[config.mk]
export PLATFORM = ihp-sg13g2
export DESIGN_NAME = pc_gen_flat
export DESIGN_NICKNAME = d
export VERILOG_FILES = /design/src/rtl/pc_pkg.sv /design/src/rtl/pc_gen_if.sv /design/src/rtl/pc_ras.sv /design/src/rtl/pc_gen.sv /design/src/flat_wrapper.sv
export SDC_FILE = /design/constraint.sdc
export NUM_CORES = 1
export LEC_CHECK = 0
export ABC_AREA = 1
export BUFFER_PORTS_ARGS = -buffer_cell sg13g2_buf_2
export CAP_MARGIN = 25
export CORE_ASPECT_RATIO = 1.75
export CORE_UTILIZATION = 47
export DETAILED_ROUTE_END_ITERATION = 8
export GPL_ROUTABILITY_DRIVEN = 0
export PLACE_DENSITY = 0.75
export SLEW_MARGIN = 20
export SYNTH_ARGS = -nofsm -noshare
export SYNTH_HDL_FRONTEND = slang
export SYNTH_SLANG_ARGS = --single-unit
[constraint.sdc]
create_clock -name clk -period 3.5 [get_ports clk]
set_input_delay 0.7 -clock clk [delete_from_list [all_inputs] [get_ports clk]]
set_output_delay 0.7 -clock clk [all_outputs]
set_load 0.03 [all_outputs]
[src/rtl/pc_pkg.sv]
// ============================================================================
// Module : pc_pkg
// Shared types and constants for the fetch PC generator (pc_gen, pc_ras).
// Rev    : 1.0  initial release
// ============================================================================
`default_nettype none

package pc_pkg;

    typedef enum logic [1:0] {
        ST_BOOT = 2'd0,
        ST_RUN  = 2'd1,
        ST_HALT = 2'd2
    } pc_state_e;

    localparam logic [63:0] DEFAULT_RESET_PC = 64'h1000;
    localparam int          STEP_C           = 2;
    localparam int          STEP_I           = 4;

    // Redirect targets must be halfword aligned, or word aligned without compressed support.
    function automatic logic target_misaligned(input logic [1:0] lo, input logic c_ext);
        return lo[0] | (~c_ext & lo[1]);
    endfunction

endpackage

`default_nettype wire

[src/rtl/pc_gen_if.sv]
// ============================================================================
// Module : pc_gen_if
// Control/redirect inputs and fetch-address outputs of pc_gen; RAS signals
// exist only when PC_GEN_RAS_EN is defined.
// Rev    : 1.0  initial release
// ============================================================================
`default_nettype none

interface pc_gen_if #(
    parameter int XLEN    = 64,
    parameter int EPOCH_W = 2
);
    logic               stall;
    logic               trap_en;
    logic [XLEN-1:0]    trap_pc;
    logic               bj_en;
    logic [XLEN-1:0]    bj_pc;
    logic               halt_req;
    logic               inst_valid;
    logic               inst_comp;
    logic [XLEN-1:0]    pc;
    logic               pc_valid;
    logic               redirect;
    logic [EPOCH_W-1:0] epoch;
    logic               misalign;
    logic [XLEN-1:0]    misalign_pc;
`ifdef PC_GEN_RAS_EN
    logic               ras_push;
    logic               ras_pop;
    logic [XLEN-1:0]    ras_push_pc;
`endif

    modport master (
`ifdef PC_GEN_RAS_EN
        output ras_push, output ras_pop, output ras_push_pc,
`endif
        output stall, output trap_en, output trap_pc, output bj_en, output bj_pc,
        output halt_req, output inst_valid, output inst_comp,
        input  pc, input pc_valid, input redirect, input epoch,
        input  misalign, input misalign_pc
    );

    modport slave (
`ifdef PC_GEN_RAS_EN
        input  ras_push, input ras_pop, input ras_push_pc,
`endif
        input  stall, input trap_en, input trap_pc, input bj_en, input bj_pc,
        input  halt_req, input inst_valid, input inst_comp,
        output pc, output pc_valid, output redirect, output epoch,
        output misalign, output misalign_pc
    );

endinterface

`default_nettype wire

[src/rtl/pc_ras.sv]
// ============================================================================
// Module : pc_ras
// Circular return-address stack; overflow overwrites the oldest entry.
// Instantiated by pc_gen only when PC_GEN_RAS_EN is defined.
// Rev    : 1.0  initial release
// ============================================================================
`default_nettype none

module pc_ras #(
    parameter int XLEN  = 64,
    parameter int DEPTH = 4
) (
    input  wire logic            clk,
    input  wire logic            rst,
    input  wire logic            clear,
    input  wire logic            push,
    input  wire logic            pop,
    input  wire logic [XLEN-1:0] push_pc,
    output logic      [XLEN-1:0] top_pc,
    output logic                 empty
);
    localparam int PTR_W = $clog2(DEPTH);
    localparam int CNT_W = $clog2(DEPTH + 1);

    logic [XLEN-1:0]  stack_q [DEPTH];
    logic [PTR_W-1:0] ptr_q, ptr_d;
    logic [CNT_W-1:0] cnt_q, cnt_d;
    logic             w_wr_en;
    logic [PTR_W-1:0] w_wr_ptr;

    // pop is already qualified by the caller as a non-empty pop.
    always_comb begin
        ptr_d    = ptr_q;
        cnt_d    = cnt_q;
        w_wr_en  = 1'b0;
        w_wr_ptr = ptr_q;
        if (clear) begin
            cnt_d = '0;
        end else if (push && pop) begin
            w_wr_en = 1'b1;
        end else if (push) begin
            ptr_d    = ptr_q + PTR_W'(1);
            w_wr_ptr = ptr_q + PTR_W'(1);
            w_wr_en  = 1'b1;
            if (cnt_q != CNT_W'(DEPTH)) cnt_d = cnt_q + CNT_W'(1);
        end else if (pop) begin
            ptr_d = ptr_q - PTR_W'(1);
            cnt_d = cnt_q - CNT_W'(1);
        end
    end

    always_ff @(posedge clk or posedge rst) begin
        if (rst) begin
            ptr_q <= '0;
            cnt_q <= '0;
        end else begin
            ptr_q <= ptr_d;
            cnt_q <= cnt_d;
        end
    end

    always_ff @(posedge clk) begin
        if (w_wr_en) stack_q[w_wr_ptr] <= push_pc;
    end

    assign top_pc = stack_q[ptr_q];
    assign empty  = (cnt_q == '0);

endmodule

`default_nettype wire

[src/rtl/pc_gen.sv]
// ============================================================================
// Module : pc_gen
// Fetch PC generator: BOOT/RUN/HALT FSM, trap/branch redirects with epoch,
// redirect alignment check. Optional return-address stack via PC_GEN_RAS_EN.
// Rev    : 1.0  initial release
// ============================================================================
`default_nettype none

module pc_gen
    import pc_pkg::*;
#(
    parameter int          XLEN      = 64,
    parameter logic [63:0] RESET_PC  = DEFAULT_RESET_PC,
    parameter int          C_EXT     = 1,
    parameter int          EPOCH_W   = 2,
    parameter int          RAS_DEPTH = 4
) (
    input wire logic clk,
    input wire logic rst,
    pc_gen_if.slave  bus
);
    localparam logic [XLEN-1:0] RST_PC   = XLEN'(RESET_PC);
    localparam logic            C_EXT_EN = (C_EXT != 0);

    pc_state_e          state_q, state_d;
    logic [XLEN-1:0]    pc_q, pc_d;
    logic               pc_valid_q, pc_valid_d;
    logic               redirect_q, redirect_d;
    logic [EPOCH_W-1:0] epoch_q, epoch_d;
    logic               misalign_q, misalign_d;
    logic [XLEN-1:0]    misalign_pc_q, misalign_pc_d;
    logic [XLEN-1:0]    w_seq_pc;
    logic               w_bj_bad;

    assign w_seq_pc = pc_q + ((C_EXT_EN && bus.inst_comp) ? XLEN'(STEP_C) : XLEN'(STEP_I));
    assign w_bj_bad = target_misaligned(bus.bj_pc[1:0], C_EXT_EN);

`ifdef PC_GEN_RAS_EN
    logic            w_ras_take;
    logic            w_ras_empty;
    logic [XLEN-1:0] w_ras_top;

    pc_ras #(
        .XLEN  (XLEN),
        .DEPTH (RAS_DEPTH)
    ) u_ras (
        .clk     (clk),
        .rst     (rst),
        .clear   (bus.trap_en && (state_q != ST_BOOT)),
        .push    (bus.ras_push),
        .pop     (w_ras_take),
        .push_pc (bus.ras_push_pc),
        .top_pc  (w_ras_top),
        .empty   (w_ras_empty)
    );
`endif

    always_comb begin
        state_d       = state_q;
        pc_d          = pc_q;
        redirect_d    = 1'b0;
        epoch_d       = epoch_q;
        misalign_d    = 1'b0;
        misalign_pc_d = misalign_pc_q;
`ifdef PC_GEN_RAS_EN
        w_ras_take    = 1'b0;
`endif
        case (state_q)
            ST_BOOT: state_d = ST_RUN;
            ST_RUN: begin
                if (bus.trap_en) begin
                    pc_d       = bus.trap_pc;
                    redirect_d = 1'b1;
                    epoch_d    = epoch_q + EPOCH_W'(1);
                end else begin
                    if (bus.bj_en) begin
                        if (w_bj_bad) begin
                            misalign_d    = 1'b1;
                            misalign_pc_d = bus.bj_pc;
                        end else begin
                            pc_d       = bus.bj_pc;
                            redirect_d = 1'b1;
                            epoch_d    = epoch_q + EPOCH_W'(1);
                        end
                    end else if (bus.stall || !bus.inst_valid) begin
                        pc_d = pc_q;
`ifdef PC_GEN_RAS_EN
                    end else if (bus.ras_pop && !w_ras_empty) begin
                        pc_d       = w_ras_top;
                        w_ras_take = 1'b1;
                        redirect_d = 1'b1;
                        epoch_d    = epoch_q + EPOCH_W'(1);
`endif
                    end else begin
                        pc_d = w_seq_pc;
                    end
                    if (bus.halt_req) state_d = ST_HALT;
                end
            end
            ST_HALT: begin
                if (bus.trap_en) begin
                    pc_d       = bus.trap_pc;
                    redirect_d = 1'b1;
                    epoch_d    = epoch_q + EPOCH_W'(1);
                    state_d    = ST_RUN;
                end
            end
            default: state_d = ST_BOOT;
        endcase
        pc_valid_d = (state_d == ST_RUN);
    end

    always_ff @(posedge clk or posedge rst) begin
        if (rst) begin
            state_q       <= ST_BOOT;
            pc_q          <= RST_PC;
            pc_valid_q    <= 1'b0;
            redirect_q    <= 1'b0;
            epoch_q       <= '0;
            misalign_q    <= 1'b0;
            misalign_pc_q <= '0;
        end else begin
            state_q       <= state_d;
            pc_q          <= pc_d;
            pc_valid_q    <= pc_valid_d;
            redirect_q    <= redirect_d;
            epoch_q       <= epoch_d;
            misalign_q    <= misalign_d;
            misalign_pc_q <= misalign_pc_d;
        end
    end

    assign bus.pc          = pc_q;
    assign bus.pc_valid    = pc_valid_q;
    assign bus.redirect    = redirect_q;
    assign bus.epoch       = epoch_q;
    assign bus.misalign    = misalign_q;
    assign bus.misalign_pc = misalign_pc_q;

endmodule

`default_nettype wire

[src/flat_wrapper.sv]
// flat-port wrapper written by rule: the top's interface ports become plain ports
module pc_gen_flat import pc_pkg::*;
#(
    parameter int          XLEN      = 64,
    parameter logic [63:0] RESET_PC  = DEFAULT_RESET_PC,
    parameter int          C_EXT     = 1,
    parameter int          EPOCH_W   = 2,
    parameter int          RAS_DEPTH = 4
)
  (clk, rst, bus_stall, bus_trap_en, bus_trap_pc, bus_bj_en, bus_bj_pc, bus_halt_req, bus_inst_valid, bus_inst_comp, bus_pc, bus_pc_valid, bus_redirect, bus_epoch, bus_misalign, bus_misalign_pc);
  pc_gen_if #(.XLEN(XLEN), .EPOCH_W(EPOCH_W)) bus_i ();
  input wire logic clk;
  input wire logic rst;
  input wire logic [$bits(bus_i.stall)-1:0] bus_stall;
  input wire logic [$bits(bus_i.trap_en)-1:0] bus_trap_en;
  input wire logic [$bits(bus_i.trap_pc)-1:0] bus_trap_pc;
  input wire logic [$bits(bus_i.bj_en)-1:0] bus_bj_en;
  input wire logic [$bits(bus_i.bj_pc)-1:0] bus_bj_pc;
  input wire logic [$bits(bus_i.halt_req)-1:0] bus_halt_req;
  input wire logic [$bits(bus_i.inst_valid)-1:0] bus_inst_valid;
  input wire logic [$bits(bus_i.inst_comp)-1:0] bus_inst_comp;
  output wire logic [$bits(bus_i.pc)-1:0] bus_pc;
  output wire logic [$bits(bus_i.pc_valid)-1:0] bus_pc_valid;
  output wire logic [$bits(bus_i.redirect)-1:0] bus_redirect;
  output wire logic [$bits(bus_i.epoch)-1:0] bus_epoch;
  output wire logic [$bits(bus_i.misalign)-1:0] bus_misalign;
  output wire logic [$bits(bus_i.misalign_pc)-1:0] bus_misalign_pc;
  assign bus_i.stall = bus_stall;
  assign bus_i.trap_en = bus_trap_en;
  assign bus_i.trap_pc = bus_trap_pc;
  assign bus_i.bj_en = bus_bj_en;
  assign bus_i.bj_pc = bus_bj_pc;
  assign bus_i.halt_req = bus_halt_req;
  assign bus_i.inst_valid = bus_inst_valid;
  assign bus_i.inst_comp = bus_inst_comp;
  assign bus_pc = bus_i.pc;
  assign bus_pc_valid = bus_i.pc_valid;
  assign bus_redirect = bus_i.redirect;
  assign bus_epoch = bus_i.epoch;
  assign bus_misalign = bus_i.misalign;
  assign bus_misalign_pc = bus_i.misalign_pc;
  pc_gen #(.XLEN(XLEN), .RESET_PC(RESET_PC), .C_EXT(C_EXT), .EPOCH_W(EPOCH_W), .RAS_DEPTH(RAS_DEPTH)) u_core (.clk(clk), .rst(rst), .bus(bus_i));
endmodule
==> impl_metrics.prom, run 1 <==
# TYPE chip_impl_metric gauge
chip_impl_info{name="result_of_the_run",value="finished with violations"} 1
chip_impl_info{name="failed_checks",value="fanout limit"} 1
chip_impl_metric{name="worst_setup_hold_path_clk_slew",unit="ns"} 0.03
chip_impl_info{name="cts_tree",value="built"} 1
chip_impl_metric{name="fin_crit_share",unit="%"} 86.63
chip_impl_metric{name="finalWorstPathRequiredPeriod",unit="ns"} 3.032
chip_impl_metric{name="synth_nets",unit=""} 1056
chip_impl_metric{name="timing.max_cap.violations",unit=""} 0
chip_impl_metric{name="placed_area",unit="sq um"} 16300
chip_impl_metric{name="cts_buffers",unit=""} 49
chip_impl_metric{name="ant_nets",unit=""} 0
chip_impl_metric{name="placementRows",unit=""} 59
chip_impl_metric{name="initial_core_util",unit="%"} 47.53
chip_impl_metric{name="internal_power",unit="mW"} 4.601
chip_impl_metric{name="setup_tns",unit="ns"} 0
chip_impl_metric{name="htreeDepth",unit=""} 5
chip_impl_metric{name="clock_latency",unit="ns"} 0.37
chip_impl_metric{name="yosysUniqueCellTypes",unit=""} 29
chip_impl_metric{name="power_frac_comb",unit="%"} 25.4
chip_impl_metric{name="synth-seq-area-share",unit="%"} 48.51
chip_impl_metric{name="yosys_warns",unit=""} 1
chip_impl_metric{name="timing_max_transition_violations_final",unit=""} 0
chip_impl_metric{name="grt_first_pass_wirelength",unit="microns"} 55180
chip_impl_metric{name="post-cts-setup-buffer-count",unit=""} 0
chip_impl_metric{name="hold_buffers",unit=""} 0
chip_impl_metric{name="final_layout_size_suffix_gt1_share",unit="%"} 26.18
chip_impl_info{name="rsz_0062_raised_after_global_routing",value="no"} 1
chip_impl_metric{name="nNetsFinal",unit=""} 1423
chip_impl_metric{name="synth-compound-area-share",unit="%"} 19.34
chip_impl_metric{name="grtUsageTotal",unit="%"} 11.67
chip_impl_metric{name="critPathMaxFanout",unit=""} 5
chip_impl_metric{name="slew_at_the_pin_with_the_worst_max_slew_slack",unit="ns"} 0.4126
chip_impl_metric{name="powerDensity",unit="nW/um^2"} 363.7
chip_impl_metric{name="die_width",unit="microns"} 163.3
chip_impl_metric{name="placeableCoreArea",unit="sq um"} 28480
chip_impl_metric{name="routed_wl",unit="microns"} 37540
chip_impl_info{name="hp-class",value="reg2reg"} 1
chip_impl_metric{name="synth.ff_latch_count",unit=""} 134
chip_impl_metric{name="place.port_buffers",unit=""} 268
chip_impl_metric{name="yosys.area_share.xor_xnor",unit="%"} 2.682
chip_impl_metric{name="antenna_found_initial",unit=""} 0
chip_impl_metric{name="place.detailed.hpwl",unit="microns"} 30730
chip_impl_info{name="dominantRegCellSynth",value="dfrbpq_1"} 1
chip_impl_info{name="timing.critical_path.to_type",value="register"} 1
chip_impl_metric{name="worstRegToRegCells",unit=""} 19
chip_impl_metric{name="max_fanout_violation_count",unit=""} 1
chip_impl_metric{name="cts_sink_cnt",unit=""} 134
chip_impl_metric{name="flow.area_growth_from_synthesis",unit="%"} 31.79
chip_impl_metric{name="net-switching-power",unit="mW"} 1.886
chip_impl_metric{name="final_cells",unit=""} 1291
chip_impl_metric{name="number_of_drc_violations_after_detailed_routing",unit=""} 0
chip_impl_metric{name="die_y",unit="microns"} 259.5
chip_impl_metric{name="routed_via_density",unit=""} 6.017
chip_impl_metric{name="routedWlPerCell",unit="microns"} 29.07
chip_impl_metric{name="cts_resized",unit=""} 0
chip_impl_metric{name="critPathRequiredTime",unit="ns"} 3.74
chip_impl_metric{name="syn_area",unit="sq um"} 13530
chip_impl_metric{name="skew",unit="ns"} 0.02265
chip_impl_metric{name="grt_max_degree",unit=""} 17
chip_impl_metric{name="leakage",unit="nW"} 780.5
chip_impl_metric{name="antenna-diode-count",unit=""} 0
chip_impl_metric{name="postLayoutCellArea",unit="sq um"} 17840
chip_impl_metric{name="vias",unit=""} 7768
chip_impl_metric{name="hold_path_depth",unit=""} 1
chip_impl_info{name="crit_type",value="in2reg"} 1
chip_impl_metric{name="synth.area.mux_share",unit="%"} 3.754
chip_impl_metric{name="global_route.usage.metal2",unit="%"} 30.97
chip_impl_info{name="synth_comb_area_leader",value="compound AO/OA/AOI/OAI gates"} 1
chip_impl_metric{name="finalHoldViolations",unit=""} 0
chip_impl_metric{name="irDropWorstVdd",unit="mV"} 5.000
chip_impl_metric{name="dp.cells",unit=""} 1236
chip_impl_metric{name="critPathArrivalTime",unit="ns"} 3.27
chip_impl_metric{name="share_seq_of_total_power",unit="%"} 44.8
chip_impl_metric{name="yosys.area_share.simple",unit="%"} 18.09
chip_impl_info{name="grt.busiest_layer",value="Metal2"} 1
chip_impl_metric{name="max_freq",unit="MHz"} 329.8
chip_impl_metric{name="via_count_of_the_first_global_routing_pass",unit=""} 7671
chip_impl_metric{name="post_synth.cell_area_avg",unit="sq um"} 14.71
chip_impl_metric{name="postSynthCellCount",unit=""} 920
chip_impl_metric{name="ioPinCount",unit=""} 269
chip_impl_metric{name="grt_overflow_total",unit=""} 0
chip_impl_metric{name="worst_slack",unit="ns"} 0.4680
chip_impl_info{name="cp-start-kind",value="input port"} 1
chip_impl_metric{name="finalSetupViolations",unit=""} 0
chip_impl_metric{name="grt_use_metal4",unit="%"} 0.2607
chip_impl_metric{name="floorplan.die_area",unit="sq um"} 42370
chip_impl_metric{name="grt_use_metal3",unit="%"} 16.78
chip_impl_metric{name="power.clock.fraction",unit="%"} 29.8
chip_impl_metric{name="worst_slew_margin_rel",unit="%"} 83.54
chip_impl_metric{name="taps",unit=""} 0
chip_impl_metric{name="max-clock-path-buffers",unit=""} 3
chip_impl_metric{name="drt-pass1-iter-count",unit=""} 5
chip_impl_info{name="root_buffer_master",value="buf_8"} 1
chip_impl_metric{name="drt_iter0_markers",unit=""} 613
chip_impl_metric{name="switching_share",unit="%"} 29.06
chip_impl_metric{name="pre_cts_ws",unit="ns"} 0.1569
-- cells by family (layout without fill, tap and decap cells) --
kind of cell           after synthesis  count (layout)
AND/OR/NAND/NOR                    288             288
XOR/XNOR                            25              25
AO/OA/AOI/OAI                      277             277
flip-flops                         134             134
buffers and inverters              168             539
multiplexers                        28              28
-- flip-flops by register name (all words and copies together), names as in the netlist --
register / cells
u_core.bus.epoch: 2
u_core.bus.misalign: 1
u_core.bus.misalign_pc: 64
u_core.bus.pc: 64
u_core.bus.redirect: 1
u_core.state_q: 2
-- path summary, 6_finish.rpt --
| kind | start | slack, ns | endpoint |
|---|---|---|---|
| min in group asynchronous | rst | 0.70 | u_core.bus.pc[44] |
| hold reg to reg | u_core.bus.misalign_pc[0] | 0.28 | u_core.bus.misalign_pc[0] |
| setup reg to reg | u_core.bus.pc[1] | 0.63 | u_core.bus.pc[62] |
| hold / removal | u_core.bus.misalign_pc[0] | 0.28 | u_core.bus.misalign_pc[0] |
| max in group asynchronous | rst | 1.93 | u_core.bus.misalign_pc[61] |
| setup / recovery | bus_inst_comp | 0.47 | u_core.bus.pc[62] |
-- cell usage in the layout, fill, tap and decap left out --
master	count
xor2_1	2
nand2_2	4
buf_2	269
o21ai_1	109
nand4_1	11
nor4_1	7
nor2_2	3
and3_1	1
nand3b_1	2
nor2b_2	1
inv_2	1
nand3_1	36
buf_8	33
nand2b_1	19
a21o_1	10
dfrbpq_1	134
buf_16	16
a21oi_1	122
nor3_1	17
inv_1	118
nand2_1	121
a22oi_1	35
and2_1	2
buf_1	102
xnor2_1	23
nor2b_1	6
a221oi_1	1
mux2_1	28
nor2_1	47
nor3_2	11
-- per-layer routing --
layer,wire length (microns),up-vias
Metal3,15790,269
Metal4,2001,4
Metal2,19730,3548
Metal1,-,3947
Metal5,15,-
-- cell type report --
type / count / area [sq um]
Clock buffer: 49 / 1504
Clock inverter: 6 / 32.66
Fill cell: 1525 / 10640
Inverter: 113 / 616.9
Multi-Input combinational cell: 618 / 5937
Sequential cell: 134 / 6565
Timing Repair Buffer: 371 / 3181
-- cell usage after synthesis (2+ instances only) --
cell type,instances,share of area (%)
nor2_2,3,0.24
nand4_1,11,0.88
a21o_1,10,0.94
a22oi_1,35,2.8
inv_1,112,4.5
nand3_1,36,2.4
xor2_1,2,0.21
xnor2_1,23,2.5
buf_1,52,2.8
nor2_1,47,2.5
mux2_1,28,3.8
nor2b_1,6,0.40
o21ai_1,109,7.3
nand2_2,4,0.32
a21oi_1,122,8.2
nand3b_1,2,0.19
nor3_2,11,1.3
buf_4,2,0.21
nand2_1,121,6.5
dfrbpq_1,134,49
nor3_1,17,1.1
nor4_1,7,0.56
nand2b_1,19,1.3
and2_1,2,0.13
-- worst max-delay path, stage by stage --
cell and delay [ns]:
buf_2 0.07, nand2_2 0.04, nand4_1 0.13, nor3_2 0.18
nand4_1 0.18, nor3_2 0.19, nand4_1 0.21, nor3_2 0.14
nand4_1 0.17, nor3_2 0.12, nand3_1 0.22, buf_1 0.15
nor2_2 0.07, nand2_1 0.09, nor2_2 0.15, nand4_1 0.17
xnor2_1 0.13, o21ai_1 0.09, a21oi_1 0.07
-- through the flow --
stage	utilization [%]	hold slack [ns]	total power, mW
2_1_floorplan	-	0.2889	3.892
3_5_place_dp	57.24	0.2793	4.560
3_3_place_gp	57.24	0.2727	4.533
4_1_cts	62.64	0.2874	6.502
6_report	62.64	0.2812	6.488
5_1_grt	62.64	0.3060	6.757
-- power groups by stage --
stage	clock [mW]	combinational (mW)	sequential, mW
4_1_cts	1.94	1.65	2.91
2_1_floorplan	0	0.596	3.30
3_5_place_dp	0	1.64	2.92
3_3_place_gp	0	1.62	2.91
5_1_grt	2.03	1.77	2.95
6_report	1.93	1.64	2.91
Power figures use the tool's default switching activity.
==> run 2: changes to the inputs <==
- CORE_UTILIZATION: 47 -> 52
- PLACE_DENSITY: 0.75 -> 0.82
==> run 2 against run 1 <==
Net effect:
- the flow still finishes with violations (fanout limit)
- sequential share of layout area is essentially flat
- flip-flop and latch count is the same
- sequential power is essentially flat
- worst hold slack lost 0.0033 ns
- maximum frequency shrank 3.6%
- die area shrank 8.0%
- global-route usage grew 1.2 points
- count of clock-buffer cells in the layout is the same
- critical path type unchanged
==> impl_metrics.prom, run 2 (synthesis gave the netlist of run 1 again) <==
# TYPE chip_impl_metric gauge
chip_impl_metric{name="leakage",unit="nW"} 611.1
chip_impl_metric{name="antenna_found_initial",unit=""} 0
chip_impl_metric{name="flow.area_growth_from_synthesis",unit="%"} 31.73
chip_impl_metric{name="cts_buffers",unit=""} 49
chip_impl_metric{name="initial_core_util",unit="%"} 52.65
chip_impl_info{name="hp-class",value="reg2reg"} 1
chip_impl_info{name="crit_type",value="in2reg"} 1
chip_impl_metric{name="ant_nets",unit=""} 0
chip_impl_metric{name="switching_share",unit="%"} 29.17
chip_impl_metric{name="report.power.total",unit="mW"} 6.498
chip_impl_metric{name="finalHoldViolations",unit=""} 0
chip_impl_metric{name="final_layout_size_suffix_gt1_share",unit="%"} 26.20
chip_impl_metric{name="worst_slack",unit="ns"} 0.3540
chip_impl_metric{name="placed_area",unit="sq um"} 16290
chip_impl_info{name="cts_tree",value="built"} 1
chip_impl_metric{name="drt_iter0_markers",unit=""} 552
chip_impl_metric{name="irDropWorstVdd",unit="mV"} 8.923
chip_impl_metric{name="finalSetupViolations",unit=""} 0
chip_impl_metric{name="hold_buffers",unit=""} 0
chip_impl_info{name="rsz_0062_raised_after_global_routing",value="no"} 1
chip_impl_metric{name="place.detailed.hpwl",unit="microns"} 30950
chip_impl_metric{name="pre_cts_ws",unit="ns"} 0.03112
chip_impl_metric{name="cts_sink_cnt",unit=""} 134
chip_impl_metric{name="max-clock-path-buffers",unit=""} 3
chip_impl_metric{name="powerDensity",unit="nW/um^2"} 364.5
chip_impl_metric{name="share_of_the_core_filled_with_cells",unit="%"} 69.35
chip_impl_metric{name="ioPinCount",unit=""} 269
chip_impl_metric{name="setup_tns",unit="ns"} 0
chip_impl_metric{name="die_y",unit="microns"} 248.4
chip_impl_metric{name="internal_power",unit="mW"} 4.602
chip_impl_metric{name="via_count_of_the_first_global_routing_pass",unit=""} 7751
chip_impl_metric{name="vias",unit=""} 7858
chip_impl_metric{name="max_freq",unit="MHz"} 317.9
chip_impl_metric{name="grtUsageTotal",unit="%"} 12.88
chip_impl_metric{name="power.clock.fraction",unit="%"} 29.7
chip_impl_info{name="result_of_the_run",value="finished with violations"} 1
chip_impl_metric{name="net-switching-power",unit="mW"} 1.896
chip_impl_info{name="worstPathCellList",value="buf_2 -> nand2_2 -> nand4_1 -> nor3_2 -> nand4_1 -> nor3_2 -> nand4_1 -> nor3_2 -> nand4_1 -> nor3_2 -> nand3_1 -> nor3_2 -> nand3_1 -> nor2_1 -> nand2_1 -> xnor2_1 -> o21ai_1 -> a21oi_1"} 1
chip_impl_metric{name="drt-pass1-iter-count",unit=""} 4
chip_impl_metric{name="worst_setup_hold_path_clk_slew",unit="ns"} 0.03
chip_impl_metric{name="number_of_drc_violations_after_detailed_routing",unit=""} 0
chip_impl_metric{name="finalWorstPathRequiredPeriod",unit="ns"} 3.146
chip_impl_metric{name="critPathMaxFanout",unit=""} 6
chip_impl_metric{name="htreeDepth",unit=""} 5
chip_impl_metric{name="fin_crit_share",unit="%"} 89.89
chip_impl_metric{name="floorplan.die_area",unit="sq um"} 38990
chip_impl_info{name="root_buffer_master",value="buf_8"} 1
chip_impl_metric{name="routed_wl",unit="microns"} 38010
chip_impl_info{name="crit_path_frequent_cell",value="nor3_2"} 1
chip_impl_metric{name="routed_via_density",unit=""} 6.091
chip_impl_metric{name="dp.cells",unit=""} 1235
chip_impl_metric{name="clock_latency",unit="ns"} 0.37
chip_impl_metric{name="power_frac_comb",unit="%"} 25.4
chip_impl_info{name="cp-start-kind",value="input port"} 1
chip_impl_info{name="mostFrequentLayoutCell",value="buf_2"} 1
chip_impl_metric{name="postLayoutCellArea",unit="sq um"} 17830
chip_impl_metric{name="hold_slack",unit="ns"} 0.2779
chip_impl_metric{name="final_cells",unit=""} 1290
chip_impl_metric{name="placementRows",unit=""} 56
chip_impl_metric{name="critPathRequiredTime",unit="ns"} 3.74
chip_impl_metric{name="cts_resized",unit=""} 0
chip_impl_info{name="timing.critical_path.to_type",value="register"} 1
chip_impl_metric{name="max_fanout_violation_count",unit=""} 1
chip_impl_metric{name="antenna-diode-count",unit=""} 0
chip_impl_metric{name="skew",unit="ns"} 0.01321
chip_impl_metric{name="grt_max_degree",unit=""} 17
chip_impl_metric{name="critPathArrivalTime",unit="ns"} 3.39
chip_impl_metric{name="post-cts-setup-buffer-count",unit=""} 0
chip_impl_metric{name="slowest_delay",unit="ns"} 0.30
chip_impl_info{name="crit_family",value="simple AND/OR/NAND/NOR gates"} 1
chip_impl_metric{name="placeableCoreArea",unit="sq um"} 25710
chip_impl_metric{name="worst_slew_margin_rel",unit="%"} 86.66
chip_impl_metric{name="taps",unit=""} 0
chip_impl_metric{name="timing_max_transition_violations_final",unit=""} 0
chip_impl_info{name="failed_checks",value="fanout limit"} 1
chip_impl_info{name="slowest_stage_cell_on_the_critical_path",value="nand3_1"} 1
chip_impl_metric{name="grt_first_pass_wirelength",unit="microns"} 56150
chip_impl_metric{name="timing.max_cap.violations",unit=""} 0
chip_impl_metric{name="grt_overflow_total",unit=""} 0
chip_impl_metric{name="place.port_buffers",unit=""} 268
chip_impl_metric{name="critical_path_buf_inv_count",unit=""} 1
chip_impl_metric{name="routedWlPerCell",unit="microns"} 29.47
chip_impl_metric{name="nNetsFinal",unit=""} 1422
chip_impl_metric{name="slew_at_the_pin_with_the_worst_max_slew_slack",unit="ns"} 0.3345
chip_impl_metric{name="share_seq_of_total_power",unit="%"} 44.9
chip_impl_info{name="most-common-layout-cells",value="269 x buf_2, 134 x dfrbpq_1, 122 x a21oi_1, 121 x nand2_1, 118 x inv_1"} 1
chip_impl_metric{name="die_width",unit="microns"} 157.0
run 2: cell types whose count changed in the layout (fill, tap and decap cells not counted):
cell	change
buf_1	-1
run 2: area by class of cell:
type | count | area, sq um
Inverter | 113 | 616.9
Clock inverter | 6 | 32.66
Fill cell | 1301 | 7878
Multi-Input combinational cell | 618 | 5937
Timing Repair Buffer | 370 | 3173
Sequential cell | 134 | 6565
Clock buffer | 49 | 1504
run 2: final timing paths:
check                                    startpoint                    endpoint  slack [ns]  depth (start not counted)
min in group asynchronous                       rst  u_core.bus.misalign_pc[42]        0.66                          2
max in group asynchronous                       rst            u_core.bus.pc[0]        1.99                          5
worst min register to register  u_core.bus.epoch[1]         u_core.bus.epoch[1]        0.28                          1
worst max register to register     u_core.bus.pc[1]           u_core.bus.pc[52]        0.50                         18
worst max-delay path                  bus_inst_comp           u_core.bus.pc[52]        0.35                         18
worst min-delay path            u_core.bus.epoch[1]         u_core.bus.epoch[1]        0.28                          1
run 2: power by group through the flow:
| stage | combinational [mW] | clock (mW) | sequential, mW |
|---|---|---|---|
| final | 1.65 | 1.93 | 2.91 |
| after global routing | 1.78 | 2.01 | 2.95 |
| after CTS | 1.65 | 1.93 | 2.91 |
| after detailed placement | 1.65 | 0 | 2.92 |
| after global placement | 1.61 | 0 | 2.91 |
| after floorplan | 0.596 | 0 | 3.30 |
run 2: routing by layer:
metal / track usage, % / routed length [microns] / share of wire (%) / up-vias
Metal3: 18.13 / 15590 / 41 / 321
Metal5: 0 / 20 / 0.053 / -
Metal1: - / - / - / 3955
Metal2: 34.10 / 19780 / 52 / 3579
Metal4: 0.8864 / 2616 / 6.9 / 3
run 2: worst reg2reg max path, stage by stage (launching register included):
cell and delay [ns]:
dfrbpq_1 0.22, inv_2 0.05, nand2_2 0.04, nand4_1 0.14, nor3_2 0.12, nand4_1 0.18
nor3_2 0.12, nand4_1 0.25, nor3_2 0.17, nand4_1 0.18, nor3_2 0.17, nand3_1 0.30
nor3_2 0.17, nand3_1 0.23, nor2_1 0.17, nand2_1 0.09, xnor2_1 0.10, o21ai_1 0.10
a21oi_1 0.08
==> run 3: changes to the inputs <==
- PLACE_DENSITY: 0.82 -> 0.91
==> run 3 against run 2 <==
Net effect:
- the flow still finishes with violations (fanout limit)
- core utilization hardly changed
- critical path depth stayed put
- worst hold slack worse by 0.0011 ns
- first-iteration DRC count is 41% higher
- flip-flop and latch count stayed put
- power is 0.31% higher
- sequential share of layout area hardly changed
- count of clock-buffer cells in the layout stayed put
==> impl_metrics.prom, run 3 (synthesis gave the netlist of run 1 again) <==
# TYPE chip_impl_metric gauge
chip_impl_info{name="result_of_the_run",value="finished with violations"} 1
chip_impl_info{name="failed_checks",value="fanout limit"} 1
chip_impl_info{name="cp-start-kind",value="input port"} 1
chip_impl_info{name="rsz_0062_raised_after_global_routing",value="no"} 1
chip_impl_metric{name="grt_max_degree",unit=""} 17
chip_impl_metric{name="routedWlPerCell",unit="microns"} 30.24
chip_impl_metric{name="share_seq_of_total_power",unit="%"} 44.7
chip_impl_metric{name="fin_crit_share",unit="%"} 91.31
chip_impl_metric{name="place.detailed.hpwl",unit="microns"} 31310
chip_impl_metric{name="ioPinCount",unit=""} 269
chip_impl_metric{name="power_frac_comb",unit="%"} 25.5
chip_impl_metric{name="finalSetupViolations",unit=""} 0
chip_impl_metric{name="powerDensity",unit="nW/um^2"} 365.6
chip_impl_info{name="root_buffer_master",value="buf_8"} 1
chip_impl_metric{name="drt_iter0_markers",unit=""} 779
chip_impl_metric{name="finalWorstPathRequiredPeriod",unit="ns"} 3.196
chip_impl_metric{name="timing_max_transition_violations_final",unit=""} 0
chip_impl_metric{name="cts_buffers",unit=""} 49
chip_impl_metric{name="routed_wl",unit="microns"} 39020
chip_impl_metric{name="final_layout_size_suffix_gt1_share",unit="%"} 26.12
chip_impl_metric{name="grt_overflow_total",unit=""} 0
chip_impl_metric{name="critPathMaxFanout",unit=""} 6
chip_impl_metric{name="irDropWorstVdd",unit="mV"} 5.663
chip_impl_metric{name="net-switching-power",unit="mW"} 1.916
chip_impl_metric{name="switching_share",unit="%"} 29.39
chip_impl_metric{name="finalHoldViolations",unit=""} 0
chip_impl_metric{name="setup_tns",unit="ns"} 0
chip_impl_metric{name="ant_nets",unit=""} 0
chip_impl_metric{name="pre_cts_ws",unit="ns"} -0.03649
chip_impl_metric{name="critPathArrivalTime",unit="ns"} 3.43
chip_impl_metric{name="leakage",unit="nW"} 630.4
chip_impl_metric{name="taps",unit=""} 0
chip_impl_metric{name="max_fanout_violation_count",unit=""} 1
chip_impl_metric{name="timing.max_cap.violations",unit=""} 0
chip_impl_metric{name="die_width",unit="microns"} 157.0
chip_impl_metric{name="floorplan.die_area",unit="sq um"} 38990
chip_impl_info{name="mostFrequentLayoutCell",value="buf_2"} 1
chip_impl_metric{name="skew",unit="ns"} 0.005567
chip_impl_metric{name="drt-pass1-iter-count",unit=""} 5
chip_impl_metric{name="cts_sink_cnt",unit=""} 134
chip_impl_metric{name="placeableCoreArea",unit="sq um"} 25710
chip_impl_metric{name="grt_first_pass_wirelength",unit="microns"} 57360
chip_impl_info{name="most-common-layout-cells",value="268 x buf_2, 134 x dfrbpq_1, 122 x a21oi_1, 121 x nand2_1, 118 x inv_1"} 1
chip_impl_metric{name="critPathRequiredTime",unit="ns"} 3.74
chip_impl_metric{name="antenna-diode-count",unit=""} 0
chip_impl_metric{name="share_of_the_core_filled_with_cells",unit="%"} 69.35
chip_impl_metric{name="grtUsageTotal",unit="%"} 13.12
chip_impl_metric{name="place.port_buffers",unit=""} 268
chip_impl_metric{name="post-cts-setup-buffer-count",unit=""} 0
chip_impl_metric{name="max_freq",unit="MHz"} 312.9
chip_impl_metric{name="flow.area_growth_from_synthesis",unit="%"} 31.72
chip_impl_metric{name="nNetsFinal",unit=""} 1422
chip_impl_info{name="timing.critical_path.to_type",value="register"} 1
chip_impl_metric{name="antenna_found_initial",unit=""} 0
chip_impl_metric{name="vias",unit=""} 8201
chip_impl_metric{name="routed_via_density",unit=""} 6.357
chip_impl_info{name="cts_tree",value="built"} 1
chip_impl_metric{name="initial_core_util",unit="%"} 52.65
chip_impl_metric{name="worst_slew_margin_rel",unit="%"} 85.21
chip_impl_metric{name="worst_slack",unit="ns"} 0.3043
chip_impl_metric{name="internal_power",unit="mW"} 4.602
chip_impl_metric{name="number_of_drc_violations_after_detailed_routing",unit=""} 0
chip_impl_info{name="hp-class",value="reg2reg"} 1
chip_impl_metric{name="placementRows",unit=""} 56
chip_impl_metric{name="hold_buffers",unit=""} 0
chip_impl_metric{name="die_y",unit="microns"} 248.4
chip_impl_metric{name="worst_setup_hold_path_clk_slew",unit="ns"} 0.02
chip_impl_metric{name="slew_at_the_pin_with_the_worst_max_slew_slack",unit="ns"} 0.3707
chip_impl_metric{name="max-clock-path-buffers",unit=""} 3
chip_impl_metric{name="htreeDepth",unit=""} 5
chip_impl_metric{name="hold_slack",unit="ns"} 0.2768
chip_impl_metric{name="clock_latency",unit="ns"} 0.37
chip_impl_metric{name="cts_resized",unit=""} 0
chip_impl_metric{name="report.power.total",unit="mW"} 6.518
chip_impl_metric{name="power.clock.fraction",unit="%"} 29.7
chip_impl_metric{name="via_count_of_the_first_global_routing_pass",unit=""} 7726
chip_impl_info{name="crit_type",value="in2reg"} 1
==> run 3: final timing paths <==
path                                           startpoint                         end  slack [ns]  cells past startpoint
worst min register to register  u_core.bus.misalign_pc[0]   u_core.bus.misalign_pc[0]        0.28                      1
worst max register to register           u_core.bus.pc[1]           u_core.bus.pc[52]        0.47                     18
max in group asynchronous                             rst  u_core.bus.misalign_pc[61]        1.96                      5
worst min-delay path            u_core.bus.misalign_pc[0]   u_core.bus.misalign_pc[0]        0.28                      1
worst max-delay path                        bus_inst_comp           u_core.bus.pc[52]        0.30                     18
min in group asynchronous                             rst           u_core.bus.pc[28]        0.78                      2
==> run 3: per-layer routing <==
metal   routed length, microns  vias up  GRT usage (%)
Metal5                       8        -              0
Metal4                    3184        8          1.080
Metal3                   15790      475          18.00
Metal2                   20030     3774          35.15
Metal1                       -     3944              -
==> run 3: worst max-delay path, stage by stage <==
cell and delay (ns):
buf_2 0.07, nand2_2 0.05, nand4_1 0.14, nor3_2 0.19, nand4_1 0.18, nor3_2 0.19
nand4_1 0.21, nor3_2 0.15, nand4_1 0.18, nor3_2 0.13, nand3_1 0.29, nor3_2 0.20
nand3_1 0.25, nor2_1 0.13, nand2_1 0.09, xnor2_1 0.10, o21ai_1 0.10, a21oi_1 0.08
==> run 3: power groups by stage <==
stage / combinational (mW) / clock [mW] / sequential (mW)
2_1_floorplan: 0.596 / 0 / 3.30
3_3_place_gp: 1.61 / 0 / 2.91
3_5_place_dp: 1.65 / 0 / 2.92
4_1_cts: 1.66 / 1.94 / 2.91
5_1_grt: 1.78 / 2.02 / 2.96
6_report: 1.66 / 1.94 / 2.92
==> run 3: final cells by class <==
class,instances,area [sq um]
fillers,1204,7880
clock inverters,6,32.66
repair buffers,370,3172
multi-input cells,618,5937
inverters,113,616.9
flip-flops and latches,134,6565
clock buffers,49,1504
==> run 3: metrics by stage <==
stage          cell area (sq um)  instances
5_1_grt                    17830       1290
4_1_cts                    17830       1290
6_report                   17830       1290
2_1_floorplan              13530        920
3_5_place_dp               16290       1235
3_3_place_gp               16290       1235
